--- src/rtl/img_sched_pkg.sv ---
// Shared types for the image-buffer port scheduler: frame states, port-B requester ids,
// read-return tag layout and a saturating-counter helper.
`timescale 1ns/1ps
package img_sched_pkg;

    typedef enum logic [1:0] {
        IDLE = 2'd0,
        LOAD = 2'd1,
        PROC = 2'd2,
        SEND = 2'd3
    } sched_state_e;

    // Values double as the arbiter request/grant bit index.
    typedef enum logic {
        REQ_ENG = 1'b0,
        REQ_TX  = 1'b1
    } req_id_e;

    localparam int unsigned NPIX = 32'd16384;

    typedef struct packed {
        logic    valid;
        req_id_e id;
    } rd_tag_t;

    function automatic logic [15:0] sat_inc16(input logic [15:0] v);
        return (v == 16'hFFFF) ? v : v + 16'd1;
    endfunction

endpackage

--- src/rtl/rr_arb2.sv ---
// Two-way round-robin arbiter for BRAM port B. Bit 0 is the engine, bit 1 the sender.
// The turn pointer only advances when both eligible requesters contend.
`timescale 1ns/1ps
module rr_arb2
    import img_sched_pkg::*;
(
    input  logic       clk,
    input  logic       rst_in,
    input  logic [1:0] req,
    input  logic [1:0] elig,
    output logic [1:0] gnt
);

    logic [1:0] act_s;
    req_id_e    ptr_r;

    // grant selection from the eligible requests and the turn pointer
    always_comb begin
        act_s = req & elig;
        gnt   = 2'b00;
        case (act_s)
            2'b01:   gnt = 2'b01;
            2'b10:   gnt = 2'b10;
            2'b11:   gnt = (ptr_r == REQ_ENG) ? 2'b01 : 2'b10;
            default: gnt = 2'b00;
        endcase
    end

    // hand the turn to the loser after a contested grant
    always_ff @(posedge clk or negedge rst_in) begin
        if (!rst_in) begin
            ptr_r <= REQ_ENG;
        end else if (act_s == 2'b11) begin
            ptr_r <= (ptr_r == REQ_ENG) ? REQ_TX : REQ_ENG;
        end else begin
            ptr_r <= ptr_r;
        end
    end

endmodule

--- src/rtl/img_port_scheduler.sv ---
// Frame sequencer (LOAD -> PROC -> SEND) and port-B arbiter for the 128x128 image BRAM.
// Optional macro IMG_SCHED_STALL_CNT_EN adds saturating per-requester stall counters.
`timescale 1ns/1ps
module img_port_scheduler
    import img_sched_pkg::*;
#(
    parameter int ADDR_W = 14,
    parameter int DATA_W = 8,
    parameter int RD_LAT = 2
) (
    input  logic              clk,
    input  logic              rst_in,
    input  logic              start_i,
    output logic              busy_o,
    input  logic              rx_valid_i,
    input  logic [DATA_W-1:0] rx_data_i,
    output logic [ADDR_W-1:0] a_addr_o,
    output logic              a_we_o,
    output logic [DATA_W-1:0] a_din_o,
    output logic              eng_start_o,
    input  logic              eng_done_i,
    input  logic              eng_req_i,
    input  logic [ADDR_W-1:0] eng_addr_i,
    output logic              eng_gnt_o,
    output logic              eng_rvalid_o,
    output logic              tx_start_o,
    input  logic              tx_busy_i,
    input  logic              tx_req_i,
    input  logic [ADDR_W-1:0] tx_addr_i,
    output logic              tx_gnt_o,
    output logic              tx_rvalid_o,
`ifdef IMG_SCHED_STALL_CNT_EN
    output logic [15:0]       eng_stall_o,
    output logic [15:0]       tx_stall_o,
`endif
    output logic [ADDR_W-1:0] b_addr_o
);

    localparam logic [ADDR_W-1:0] LAST_ADDR = {ADDR_W{1'b1}};
    localparam logic [ADDR_W-1:0] ONE_ADDR  = {{(ADDR_W-1){1'b0}}, 1'b1};

    sched_state_e      state_r;
    logic [ADDR_W-1:0] cnt_r;
    logic              busy_seen_r;
    logic [1:0]        elig_s;
    logic [1:0]        req_s;
    logic [1:0]        gnt_s;
    logic [ADDR_W-1:0] b_addr_hold_r;
    rd_tag_t           tag_r [RD_LAT];

    assign busy_o = (state_r != IDLE);

    // frame sequencing, port-A write registers and the entry pulses
    always_ff @(posedge clk or negedge rst_in) begin
        if (!rst_in) begin
            state_r     <= IDLE;
            cnt_r       <= {ADDR_W{1'b0}};
            busy_seen_r <= 1'b0;
            a_we_o      <= 1'b0;
            a_addr_o    <= {ADDR_W{1'b0}};
            a_din_o     <= {DATA_W{1'b0}};
            eng_start_o <= 1'b0;
            tx_start_o  <= 1'b0;
        end else begin
            a_we_o      <= 1'b0;
            eng_start_o <= 1'b0;
            tx_start_o  <= 1'b0;
            case (state_r)
                IDLE: begin
                    if (start_i) begin
                        state_r <= LOAD;
                        cnt_r   <= {ADDR_W{1'b0}};
                    end else begin
                        state_r <= IDLE;
                    end
                end
                LOAD: begin
                    if (rx_valid_i) begin
                        a_we_o   <= 1'b1;
                        a_addr_o <= cnt_r;
                        a_din_o  <= rx_data_i;
                        cnt_r    <= cnt_r + ONE_ADDR;
                        if (cnt_r == LAST_ADDR) begin
                            state_r     <= PROC;
                            eng_start_o <= 1'b1;
                        end else begin
                            state_r <= LOAD;
                        end
                    end else begin
                        state_r <= LOAD;
                    end
                end
                PROC: begin
                    if (eng_done_i) begin
                        state_r     <= SEND;
                        tx_start_o  <= 1'b1;
                        busy_seen_r <= 1'b0;
                    end else begin
                        state_r <= PROC;
                    end
                end
                SEND: begin
                    // the sender must first report busy, then drop it, before the frame ends
                    if (!busy_seen_r) begin
                        busy_seen_r <= tx_busy_i;
                    end else if (!tx_busy_i) begin
                        state_r     <= IDLE;
                        busy_seen_r <= 1'b0;
                    end else begin
                        state_r <= SEND;
                    end
                end
                default: begin
                    state_r <= IDLE;
                end
            endcase
        end
    end

    // the sender may preview-read during PROC; the engine is confined to PROC
    always_comb begin
        elig_s[REQ_ENG] = (state_r == PROC);
        elig_s[REQ_TX]  = (state_r == PROC) || (state_r == SEND);
        req_s[REQ_ENG]  = eng_req_i;
        req_s[REQ_TX]   = tx_req_i;
    end

    rr_arb2 u_arb (
        .clk    (clk),
        .rst_in (rst_in),
        .req    (req_s),
        .elig   (elig_s),
        .gnt    (gnt_s)
    );

    assign eng_gnt_o = gnt_s[REQ_ENG];
    assign tx_gnt_o  = gnt_s[REQ_TX];

    // port-B address follows the winner and parks on the last issued address
    always_comb begin
        if (gnt_s[REQ_ENG]) begin
            b_addr_o = eng_addr_i;
        end else if (gnt_s[REQ_TX]) begin
            b_addr_o = tx_addr_i;
        end else begin
            b_addr_o = b_addr_hold_r;
        end
    end

    // remember the last port-B address
    always_ff @(posedge clk or negedge rst_in) begin
        if (!rst_in) begin
            b_addr_hold_r <= {ADDR_W{1'b0}};
        end else begin
            b_addr_hold_r <= b_addr_o;
        end
    end

    // read-return tag pipe; keeps draining after the state leaves PROC
    always_ff @(posedge clk or negedge rst_in) begin
        if (!rst_in) begin
            for (int i = 0; i < RD_LAT; i++) begin
                tag_r[i] <= '{valid: 1'b0, id: REQ_ENG};
            end
        end else begin
            tag_r[0] <= '{valid: |gnt_s, id: req_id_e'(gnt_s[REQ_TX])};
            for (int i = 1; i < RD_LAT; i++) begin
                tag_r[i] <= tag_r[i-1];
            end
        end
    end

    assign eng_rvalid_o = tag_r[RD_LAT-1].valid && (tag_r[RD_LAT-1].id == REQ_ENG);
    assign tx_rvalid_o  = tag_r[RD_LAT-1].valid && (tag_r[RD_LAT-1].id == REQ_TX);

`ifdef IMG_SCHED_STALL_CNT_EN
    // cycles each requester spent asking without being served
    always_ff @(posedge clk or negedge rst_in) begin
        if (!rst_in) begin
            eng_stall_o <= 16'd0;
            tx_stall_o  <= 16'd0;
        end else if (start_i && (state_r == IDLE)) begin
            eng_stall_o <= 16'd0;
            tx_stall_o  <= 16'd0;
        end else begin
            eng_stall_o <= (eng_req_i && !gnt_s[REQ_ENG]) ? sat_inc16(eng_stall_o) : eng_stall_o;
            tx_stall_o  <= (tx_req_i && !gnt_s[REQ_TX]) ? sat_inc16(tx_stall_o) : tx_stall_o;
        end
    end
`endif

endmodule

--- config.mk ---
export PLATFORM = asap7
export DESIGN_NAME = img_port_scheduler
export DESIGN_NICKNAME = d
export VERILOG_FILES = /design/src/rtl/img_sched_pkg.sv /design/src/rtl/rr_arb2.sv /design/src/rtl/img_port_scheduler.sv
export SDC_FILE = /design/constraint.sdc
export NUM_CORES = 1
export LEC_CHECK = 0
export CORE_MARGIN = 3
export CORE_UTILIZATION = 35
export CORNER = WC
export DETAILED_ROUTE_END_ITERATION = 10
export DONT_BUFFER_PORTS = 1
export SYNTH_ARGS = -nofsm -noshare
export SYNTH_HDL_FRONTEND = slang
export SYNTH_SLANG_ARGS = --single-unit
--- constraint.sdc ---
# times in ps, capacitances in fF
create_clock -name clk -period 550 [get_ports clk]
set_clock_uncertainty 10 [all_clocks]
set_input_delay 0 -clock clk [delete_from_list [all_inputs] [get_ports clk]]
set_output_delay 0 -clock clk [all_outputs]
set_load 1 [all_outputs]
==> summary.md, run 1 <==
| Metric | Value |
|---|---|
| Routed Wire Length | `1.11 mm` |
| Launching point of the worst reg2reg path | `state_r[1]` |
| Critical path class | `reg -> out` |
| Switch share | `approximately a third` |
| DR vias | `roughly 3.2k` |
| Slew Limit Fails | `0` |
| Share of layout cells above drive strength 1 | `46.5%` |
| Final hold vios | `0` |
| Int Pwr | `about 320 uW` |
| Num CTS Buffers | `9` |
| Sequential area share after synthesis | `52.9%` |
| Total track usage | `~4.4%` |
| Number of nets in the layout | `between 500 and 600` |
| Initial drt markers | `80` |
| FP Rows | `40` |
| I/O Buffers | `0` |
| Wire length on M2 | `roughly 380 um` |
| Via/cell ratio | `between 5 and 6` |
| Post-Layout Cell Count | `between 500 and 600` |
| WL M4 | `approximately 110 um` |
| Slew headroom | `about two fifths` |
| R2R Setup Slk | `slightly below 50 ps` |
| Largest net degree at the start of global routing | `62` |
| Placer Congestion | `approximately 0.50` |
| Clk slew on worst S/H paths | `roughly 31 ps` |
| Cells on worst reg2reg path | `8` |
| Die H | `approximately 17 um` |
| Mean Syn Cell Area | `0.145 um^2` |
| Switching power | `approximately 150 uW` |
| Clock power frac | `19.2%` |
| IO Count | `88` |
| Routed WL per cell | `2.04 um` |
| Sequential power share | `36.8%` |
| HPWL after DPL | `about 750 um` |
| VDD IR max | `about 4.4 mV` |
| Pwr Total | `471 uW` |
| Fin crit share | `94.8%` |
| Worst hold-check path type | `in -> reg` |
| Inserted Diodes | `0` |
| Min-delay src | `rx_data_i[5]` |
| Hold Path Cell Cnt | `5` |
| CP peak stage delay | `between 100 and 150 ps` |
| Residual DRC | `0` |
| Clk buf depth | `2` |
| CP most frequent cell | `INVx3` |
| Mapped cell area | `~44 um^2` |
| Top_reg_cell synth | `DFFASRHQNx1` |
| Latest clock arrival within the worst-skew pair | `roughly 90 ps` |
| Worst r2r dst | `b_addr_hold_r[6]` |
| Cell variety after synth | `28` |
| Inst Count DP | `415` |
| Yosys warns | `1` |
| CTS tree | `built` |
| Share of synthesized registers carrying an async set or reset | `100%` |
| Initial Utilization | `a little over a third` |
| Worst EP required | `around 540 ps` |
| Status | `finished clean` |
| Fin Setup TNS | `0 ps` |
| Slowest CP cell | `DFFASRHQNx1` |
| Mapped Cells | `about 300` |
| Std-Cell Core Area | `approximately 120 um^2` |
| RSZ-0062 raised after global routing | `false` |
| Clock root cell | `BUFx4` |
| Worst Path Max Fanout | `18` |
| Routed Antenna Nets | `0` |
| WP data arrival | `511 ps` |
| M3 routed WL | `between 400 and 500 um` |
| Hold EP | `a_din_o[5]` |
| Clock sinks | `61` |
| Number of global-route vias before repair | `2916` |
| Critical path cell sequence | `INVx3 -> AND2x4 -> OAI21x1 -> INVx3 -> OR3x1 -> OA211x2` |
| Die X | `around 17 um` |
| CTS H-tree lvls | `3` |
| Worst-Margin Slew | `195 ps` |
| Cell leakage power | `between 500 and 600 nW` |
| Gate power share | `a little over two fifths` |
| Max-Cap Viols | `0` |
| Setup violations, final | `0` |
| CP Launch Type | `flip-flop` |
| Grt ovf | `0` |
| Synth Register Bits | `61` |
| First-pass GRT wire length | `around 1.6 mm` |
| Cell Pwr Density | `between 8000 and 9000 mW/mm^2` |
| Minimum clock period | `roughly 520 ps` |
| Area growth syn-to-layout | `30.1%` |
| Full die area | `between 200 and 300 um^2` |
| FILL cells | `~610` |
| Peak Freq | `approximately 1.9 GHz` |
| CP endpoint kind | `output pin` |
| Pre-antenna DRT Iters | `4` |
## state kept, by name, summed over array words and instances, names as in the netlist
register and cells:
eng_start_o 1, a_addr_o 14, cnt_r 14, a_we_o 1
tag_r 4, state_r 2, u_arb.ptr_r 1, b_addr_hold_r 14
a_din_o 8, tx_start_o 1, busy_seen_r 1
## final cells by class
type,count,area [um^2],share of cell area [%]
multi-input cells,156,15.4,27.2
flip-flops and latches,61,23.1,40.7
inverters,53,2.42,4.26
clock buffers,15,1.98,3.49
repair buffers,117,8.75,15.4
clock inverters,1,0.0729,0.128
tie cells,61,2.67,4.69
repair inverters,1,0.0583,0.103
well taps,80,2.33,4.10
## power by group through the flow
stage	sequential [mW]	combinational, mW	clock (mW)
after floorplan	0.175	0.155	0
after global placement	0.177	0.152	0
after detailed placement	0.178	0.154	0
after CTS	0.173	0.206	0.0917
after global routing	0.176	0.221	0.0949
final	0.173	0.207	0.0903
## cell usage after synthesis (2+ instances only)
cell         instances  area [um^2]
OR3x1               23         2.01
INVx1               50         2.19
AND2x4               2        0.292
BUFx6f               5        0.729
NAND2x1             20         1.75
DFFASRHQNx1         61         23.1
BUFx3               10        0.875
OAI21x1              8        0.933
OA211x2             17         1.98
AO21x1              10        0.875
OA21x2              18         1.84
OR4x1                6        0.612
XOR2x2               5        0.802
AND2x2              14         1.22
INVx3                2        0.146
OR2x2               17         1.49
BUFx2               15         1.09
OR5x1                2        0.233
AND3x1               7        0.612
## what timing repair did
| action | 4_1_cts | 5_1_grt |
|---|---|---|
| setup buffers | 2 | 0 |
| hold buffers | 102 | 9 |
| hold endpoints to repair | 106 | 6 |
| endpoints found under the setup margin | 14 | 0 |
## placed cells by master, fill, tap and decap left out, types with 2 or more instances in the layout
cell         count
BUFx4            9
AND2x4           2
INVx3            4
BUFx10           4
OAI21x1          8
AND2x2          14
OR3x1           23
OR2x2           17
NAND2x1         20
OR4x1            6
AO21x1          10
INVx1           49
BUFx2          115
OA21x2          18
OA211x2         17
BUFx8            3
INVx2            2
OR5x1            2
TIEHIx1         61
DFFASRHQNx1     61
AND3x1           7
XOR2x2           5
## metal layers
layer / vias up / track usage (%) / part of all wire [%]
M7: - / 0 / 0
M6: 0 / 0 / 0
M5: 4 / 3.89 / 13
M4: 95 / 2.02 / 10
M3: 198 / 7.64 / 43
M2: 1723 / 8.34 / 34
M1: 1205 / - / -
## through the flow
step	worst slack, ps	hold WS (ps)	util, %	area [um^2]
6_report	28.6	5.52	47.3	56.8
5_1_grt	3.61	0.427	47.3	56.8
4_1_cts	30.2	-18.2	46.8	56.2
3_5_place_dp	67.9	-35.5	38.5	46.3
3_3_place_gp	77.9	-35.3	38.5	46.3
2_1_floorplan	88.7	-38.2	-	46.3
## critical path, delay by kind of cell, from the launching register on
family                 cells  cell delay [ps]
AOI/OAI and AO/OA          2              111
buffers and inverters      2              104
DFF                        1              102
and+or+nand+nor            2              100
## logic make-up after synthesis
logic type / Yosys count / synth area share [%]
AND/OR/NAND/NOR: 95 / 19.8
flip-flops: 61 / 52.9
other: 1 / 0.100
buffers and inverters: 83 / 11.6
AO/OA/AOI/OAI: 55 / 13.4
XOR/XNOR: 6 / 2.20
## worst max path at each step
stage | cells past startpoint | start | endpoint | slack, ps
finish | 6 | state_r[1] | b_addr_o[6] | 29
global route | 6 | state_r[1] | b_addr_o[4] | 4
floorplan | 7 | cnt_r[0] | cnt_r[10] | 89
CTS | 6 | state_r[1] | b_addr_o[1] | 30
global placement | 6 | state_r[1] | b_addr_hold_r[1] | 78
detailed placement | 6 | state_r[1] | b_addr_hold_r[12] | 68
Power figures use the tool's default switching activity.
==> inputs of run 2 (changes only) <==
Settings changed: CORE_UTILIZATION 35 to 40, SLEW_MARGIN from default to 20.
==> summary.md, run 2 (synthesis gave the netlist of run 1 again) <==
| Metric | Value |
|---|---|
| Status | `finished clean` |
| Inst Count DP | `between 400 and 500` |
| CP endpoint kind | `output pin` |
| Share of layout cells above drive strength 1 | `50.1%` |
| WL M4 | `around 140 um` |
| M4 usage in global routing | `under 10%` |
| Routed WL per cell | `about 2 um` |
| Inserted Diodes | `0` |
| M2 usage | `under 10%` |
| VDD IR max | `between 3 and 4 mV` |
| Slew Limit Fails | `0` |
| WP data arrival | `513 ps` |
| Hold EP | `cnt_r[8]` |
| Largest net degree at the start of global routing | `62` |
| Area growth syn-to-layout | `34.5%` |
| Critical path class | `reg -> out` |
| CP startpoint | `state_r[1]` |
| M3 routed WL | `525 um` |
| Std-Cell Core Area | `104 um^2` |
| Initial Utilization | `about two fifths` |
| Via/cell ratio | `5.85` |
| Regs by FF count | `a_addr_o (14), b_addr_hold_r (14), cnt_r (14)` |
| Clk buf depth | `2` |
| Min-delay src | `start_i` |
| Worst Path Max Fanout | `18` |
| Clk slew on worst S/H paths | `50 ps` |
| Pre-antenna DRT Iters | `4` |
| Clock root cell | `BUFx2` |
| Final Cell Area | `58.8 um^2` |
| Hold Path Cell Cnt | `5` |
| Fin Setup TNS | `0 ps` |
| Routed Wire Length | `between 1 and 1.5 mm` |
| Setup violations, final | `0` |
| Grt peak-use layer | `M2` |
| DR vias | `~3.4k` |
| Commonest non-fill, non-tap cells in the layout | `BUFx2, DFFASRHQNx1, TIEHIx1, INVx1, OR3x1` |
| GRT M3 Usage | `under 10%` |
| Placer Congestion | `approximately 0.5` |
| Die H | `16.5 um` |
| Slew headroom | `roughly 52%` |
| HPWL after DPL | `between 700 and 800 um` |
| Final hold vios | `0` |
| Latest clock arrival within the worst-skew pair | `94 ps` |
| Num CTS Buffers | `9` |
| Max-Cap Viols | `0` |
| Worst r2r dst | `b_addr_hold_r[1]` |
| Worst-Margin Slew | `154 ps` |
| Cells on worst reg2reg path | `9` |
| Most common cell after layout, fill and taps aside | `BUFx2` |
| R2R Setup Slk | `about 29 ps` |
| CTS tree | `built` |
| Cell Pwr Density | `a little under 8000 mW/mm^2` |
| CP Launch Type | `flip-flop` |
| Peak Freq | `1.91 GHz` |
| Area of placed instances | `approximately 46 um^2` |
| WHS | `slightly above 5 ps` |
| Total track usage | `4.76%` |
| Clock sinks | `61` |
| I/O Buffers | `0` |
| Minimum clock period | `between 500 and 600 ps` |
| CTS H-tree lvls | `3` |
| Full die area | `approximately 270 um^2` |
| Number of global-route vias before repair | `3091` |
| Wire length on M2 | `360 um` |
| Post-Layout Cell Count | `between 500 and 600` |
| Worst hold-check path type | `in -> reg` |
| Grt ovf | `0` |
| Cell leakage power | `568 nW` |
| IO Count | `approximately 90` |
| FP Rows | `37` |
| Die X | `between 15 and 20 um` |
| Number of nets in the layout | `540` |
| Routed Antenna Nets | `0` |
| Worst EP required | `between 500 and 600 ps` |
| Initial drt markers | `80` |
| Fin crit share | `95.1%` |
| Residual DRC | `0` |
| First-pass GRT wire length | `between 1.5 and 2 mm` |
| Launching point of the worst reg2reg path | `state_r[1]` |
-- run 2: cell count changes in the layout (fill, tap and decap cells not counted) --
cell / delta
INVx1: +1
BUFx4: -9
BUFx10: -1
INVx3: +1
BUFx2: +46
BUFx8: -1
BUFx3: -1
-- run 2: worst max path at each step --
stage	slack [ps]	cells after the start	to
floorplan	89	7	cnt_r[10]
global placement	79	6	b_addr_hold_r[2]
detailed placement	71	6	b_addr_hold_r[2]
CTS	12	7	b_addr_o[2]
global route	-2	6	b_addr_o[2]
finish	27	6	b_addr_o[2]
-- run 2: final cells by class --
type	count	area, um^2
clock buffer	14	1.41
inverter	53	2.42
multi-input combinational	156	15.4
sequential	61	23.1
tap	74	2.16
fill	525	45.4
clock inverter	2	0.146
tie	61	2.67
timing repair inverter	2	0.102
timing repair buffer	152	11.3
-- run 2: stage by stage --
step	setup WS, ps	util (%)	power (mW)
floorplan	88.7	-	0.330
global placement	78.8	44.3	0.329
detailed placement	70.8	44.3	0.331
CTS	11.7	53.4	0.447
global route	-1.70	56.4	0.481
finish	26.7	56.4	0.459
-- run 2: critical path, stage by stage (launching register included) --
cell         delay [ps]
DFFASRHQNx1         106
INVx3                43
NAND2x1              32
AO21x2               63
INVx3                52
OR3x1                53
OA211x2              64
-- run 2: layer usage --
layer  part of all wire (%)  vias to the layer above
M6                        0                        0
M1                        -                     1277
M3                       46                      205
M4                       12                       77
M7                        0                        -
M2                       32                     1803
M5                       10                        2
-- run 2: power by group --
part | switching (mW) | leakage [nW] | internal, mW | total [mW]
logic | 0.0968 | 401 | 0.117 | 0.214
clock network | 0.0366 | 25.2 | 0.0346 | 0.0712
registers | 0.0187 | 141 | 0.154 | 0.173
-- run 2: what timing repair did --
action | in CTS | in global routing
setup buffers | 2 | 4
endpoints found under the setup margin | 14 | 14
hold buffers | 103 | 39
endpoints found under the hold margin | 106 | 21
cloned | 1 | 1
==> inputs of run 3 (changes only) <==
Clock period 550 ps to 480 ps, I/O delays scaled along.
==> summary.md, run 3 (synthesis gave the netlist of run 1 again) <==
| Metric | Value |
|---|---|
| Gate power share | `between 40% and 50%` |
| Max-Cap Viols | `0` |
| Cell leakage power | `between 600 and 700 nW` |
| CP endpoint kind | `flip-flop` |
| WP data arrival | `518 ps` |
| R2R Setup Slk | `about 21 ps` |
| Slew Limit Fails | `0` |
| CP Launch Type | `flip-flop` |
| FP Rows | `37` |
| Final Cell Area | `60.5 um^2` |
| CP startpoint | `cnt_r[5]` |
| Switching power | `178 uW` |
| Critical path class | `reg -> reg` |
| Commonest non-fill, non-tap cells in the layout | `BUFx2, DFFASRHQNx1, TIEHIx1, INVx1, OR3x1` |
| Most common cell after layout, fill and taps aside | `BUFx2` |
| Via/cell ratio | `about 5.8` |
| Worst hold-check path type | `in -> reg` |
| Worst r2r dst | `state_r[1]` |
| VDD IR max | `about 5.1 mV` |
| Fin crit share | `a little over nine tenths` |
| Std-Cell Core Area | `104 um^2` |
| HPWL after DPL | `roughly 750 um` |
| Final hold vios | `0` |
| Status | `finished clean` |
| RSZ-0062 raised after global routing | `true` |
| Initial drt markers | `between 70 and 80` |
| Regs by FF count | `a_addr_o (14), b_addr_hold_r (14), cnt_r (14)` |
| Pre-antenna DRT Iters | `4` |
| Num CTS Buffers | `9` |
| Full die area | `around 270 um^2` |
| Largest net degree at the start of global routing | `62` |
| Setup crit end | `state_r[1]` |
| Sequential power share | `between 30% and 40%` |
| Slew headroom | `between 60 and 70%` |
| Launching point of the worst reg2reg path | `cnt_r[5]` |
| Initial Utilization | `42.0%` |
| Post-Layout Cell Count | `approximately 600` |
| Worst EP required | `539 ps` |
| Setup violations, final | `0` |
| Number of global-route vias before repair | `approximately 3.2k` |
| Inserted Diodes | `0` |
| Area growth syn-to-layout | `38.5%` |
| Minimum clock period | `between 400 and 500 ps` |
| GRT M3 Usage | `8.92%` |
| First-pass GRT wire length | `roughly 1.6 mm` |
| DR vias | `around 3.4k` |
| Grt peak-use layer | `M2` |
| Die X | `approximately 16 um` |
| Number of nets in the layout | `~560` |
| Worst Path Max Fanout | `5` |
| Worst-Margin Slew | `122 ps` |
| Area of placed instances | `approximately 47 um^2` |
| Clk slew on worst S/H paths | `slightly above 50 ps` |
| I/O Buffers | `0` |
| Placer Congestion | `0.503` |
| Peak Freq | `approximately 2.2 GHz` |
| IO Count | `88` |
| Switch share | `32.7%` |
| CTS tree | `built` |
| Cell Pwr Density | `about 9000 mW/mm^2` |
| Int Pwr | `between 300 and 400 uW` |
| Residual DRC | `0` |
| Cells on worst reg2reg path | `6` |
| Die H | `16.5 um` |
| Clk buf depth | `2` |
| Routed Wire Length | `about 1.1 mm` |
| M4 usage in global routing | `around 3.1%` |
| CTS H-tree lvls | `3` |
| Share of layout cells above drive strength 1 | `around 52%` |
| Inst Count DP | `between 400 and 500` |
| M2 usage | `~9.0%` |
| Clock power frac | `between 10% and 20%` |
| Clock sinks | `between 60 and 70` |
| Routed Antenna Nets | `0` |
| Grt ovf | `0` |
| Clock root cell | `BUFx2` |
| Routed WL per cell | `around 1.9 um` |
| Total track usage | `about 5%` |
| Latest clock arrival within the worst-skew pair | `~100 ps` |
[run 3: cell count changes in the layout (fill, tap and decap cells not counted), sizes merged]
cell / before / now
BUF: 166 / 185
INV: 57 / 56
[run 3: layout make-up]
cell class                 instances  area (um^2)
fill                             513         43.6
timing repair buffer             171         12.9
clock buffer                      14         1.56
multi-input combinational        156         15.4
sequential                        61         23.1
timing repair inverter             1       0.0729
inverter                          53         2.46
tap                               74         2.16
tie                               61         2.67
clock inverter                     2        0.146
[run 3: how the worst min path moves through the flow]
stage | cells after the start | to | slack, ps | startpoint
after floorplan | 0 | a_addr_o[0] | -38 | rst_in
after global placement | 0 | b_addr_hold_r[11] | -35 | rst_in
after detailed placement | 0 | b_addr_hold_r[11] | -35 | rst_in
after CTS | 3 | b_addr_hold_r[6] | -34 | eng_addr_i[6]
after global routing | 6 | a_din_o[2] | 10 | rx_data_i[2]
final | 6 | a_din_o[2] | 20 | rx_data_i[2]
[run 3: layer usage]
metal,routed length (um),share of wire [%]
M2,358,31
M3,526,46
M4,138,12
M5,120,10
M6,0,0
M7,0,0
[run 3: power by group through the flow]
stage / Clock [mW] / Combinational (mW) / Sequential, mW
after CTS: 0.0878 / 0.235 / 0.194
after global routing: 0.0923 / 0.283 / 0.196
after detailed placement: 0 / 0.187 / 0.198
after floorplan: 0 / 0.177 / 0.201
after global placement: 0 / 0.185 / 0.198
final: 0.0868 / 0.265 / 0.194
[run 3: critical path, cell delays in order (launching register included)]
cell,delay (ps)
DFFASRHQNx1,123
OR3x1,64
OR3x1,64
OR5x1,88
NAND2x1,22
OA21x2,33
BUFx2,25
[run 3: what timing repair did]
item	4_1_cts	5_1_grt
hold endpoints to repair	111	17
endpoints found under the setup margin	14	20
pin swaps	0	1
hold buffers	103	51
cloned	0	1
setup buffers	3	0
[run 3: through the flow]
step / hold WS [ps] / util [%] / setup slack (ps) / setup TNS, ps / total power [mW]
2_1_floorplan: -38.2 / - / 18.7 / 0 / 0.378
3_3_place_gp: -35.3 / 45.0 / 44.0 / 0 / 0.383
3_5_place_dp: -35.5 / 45.0 / 40.4 / 0 / 0.385
4_1_cts: -34.0 / 54.4 / 9.56 / 0 / 0.516
5_1_grt: 9.63 / 58.1 / -2.54 / -7.80 / 0.571
6_report: 19.9 / 58.1 / 21.4 / 0 / 0.545
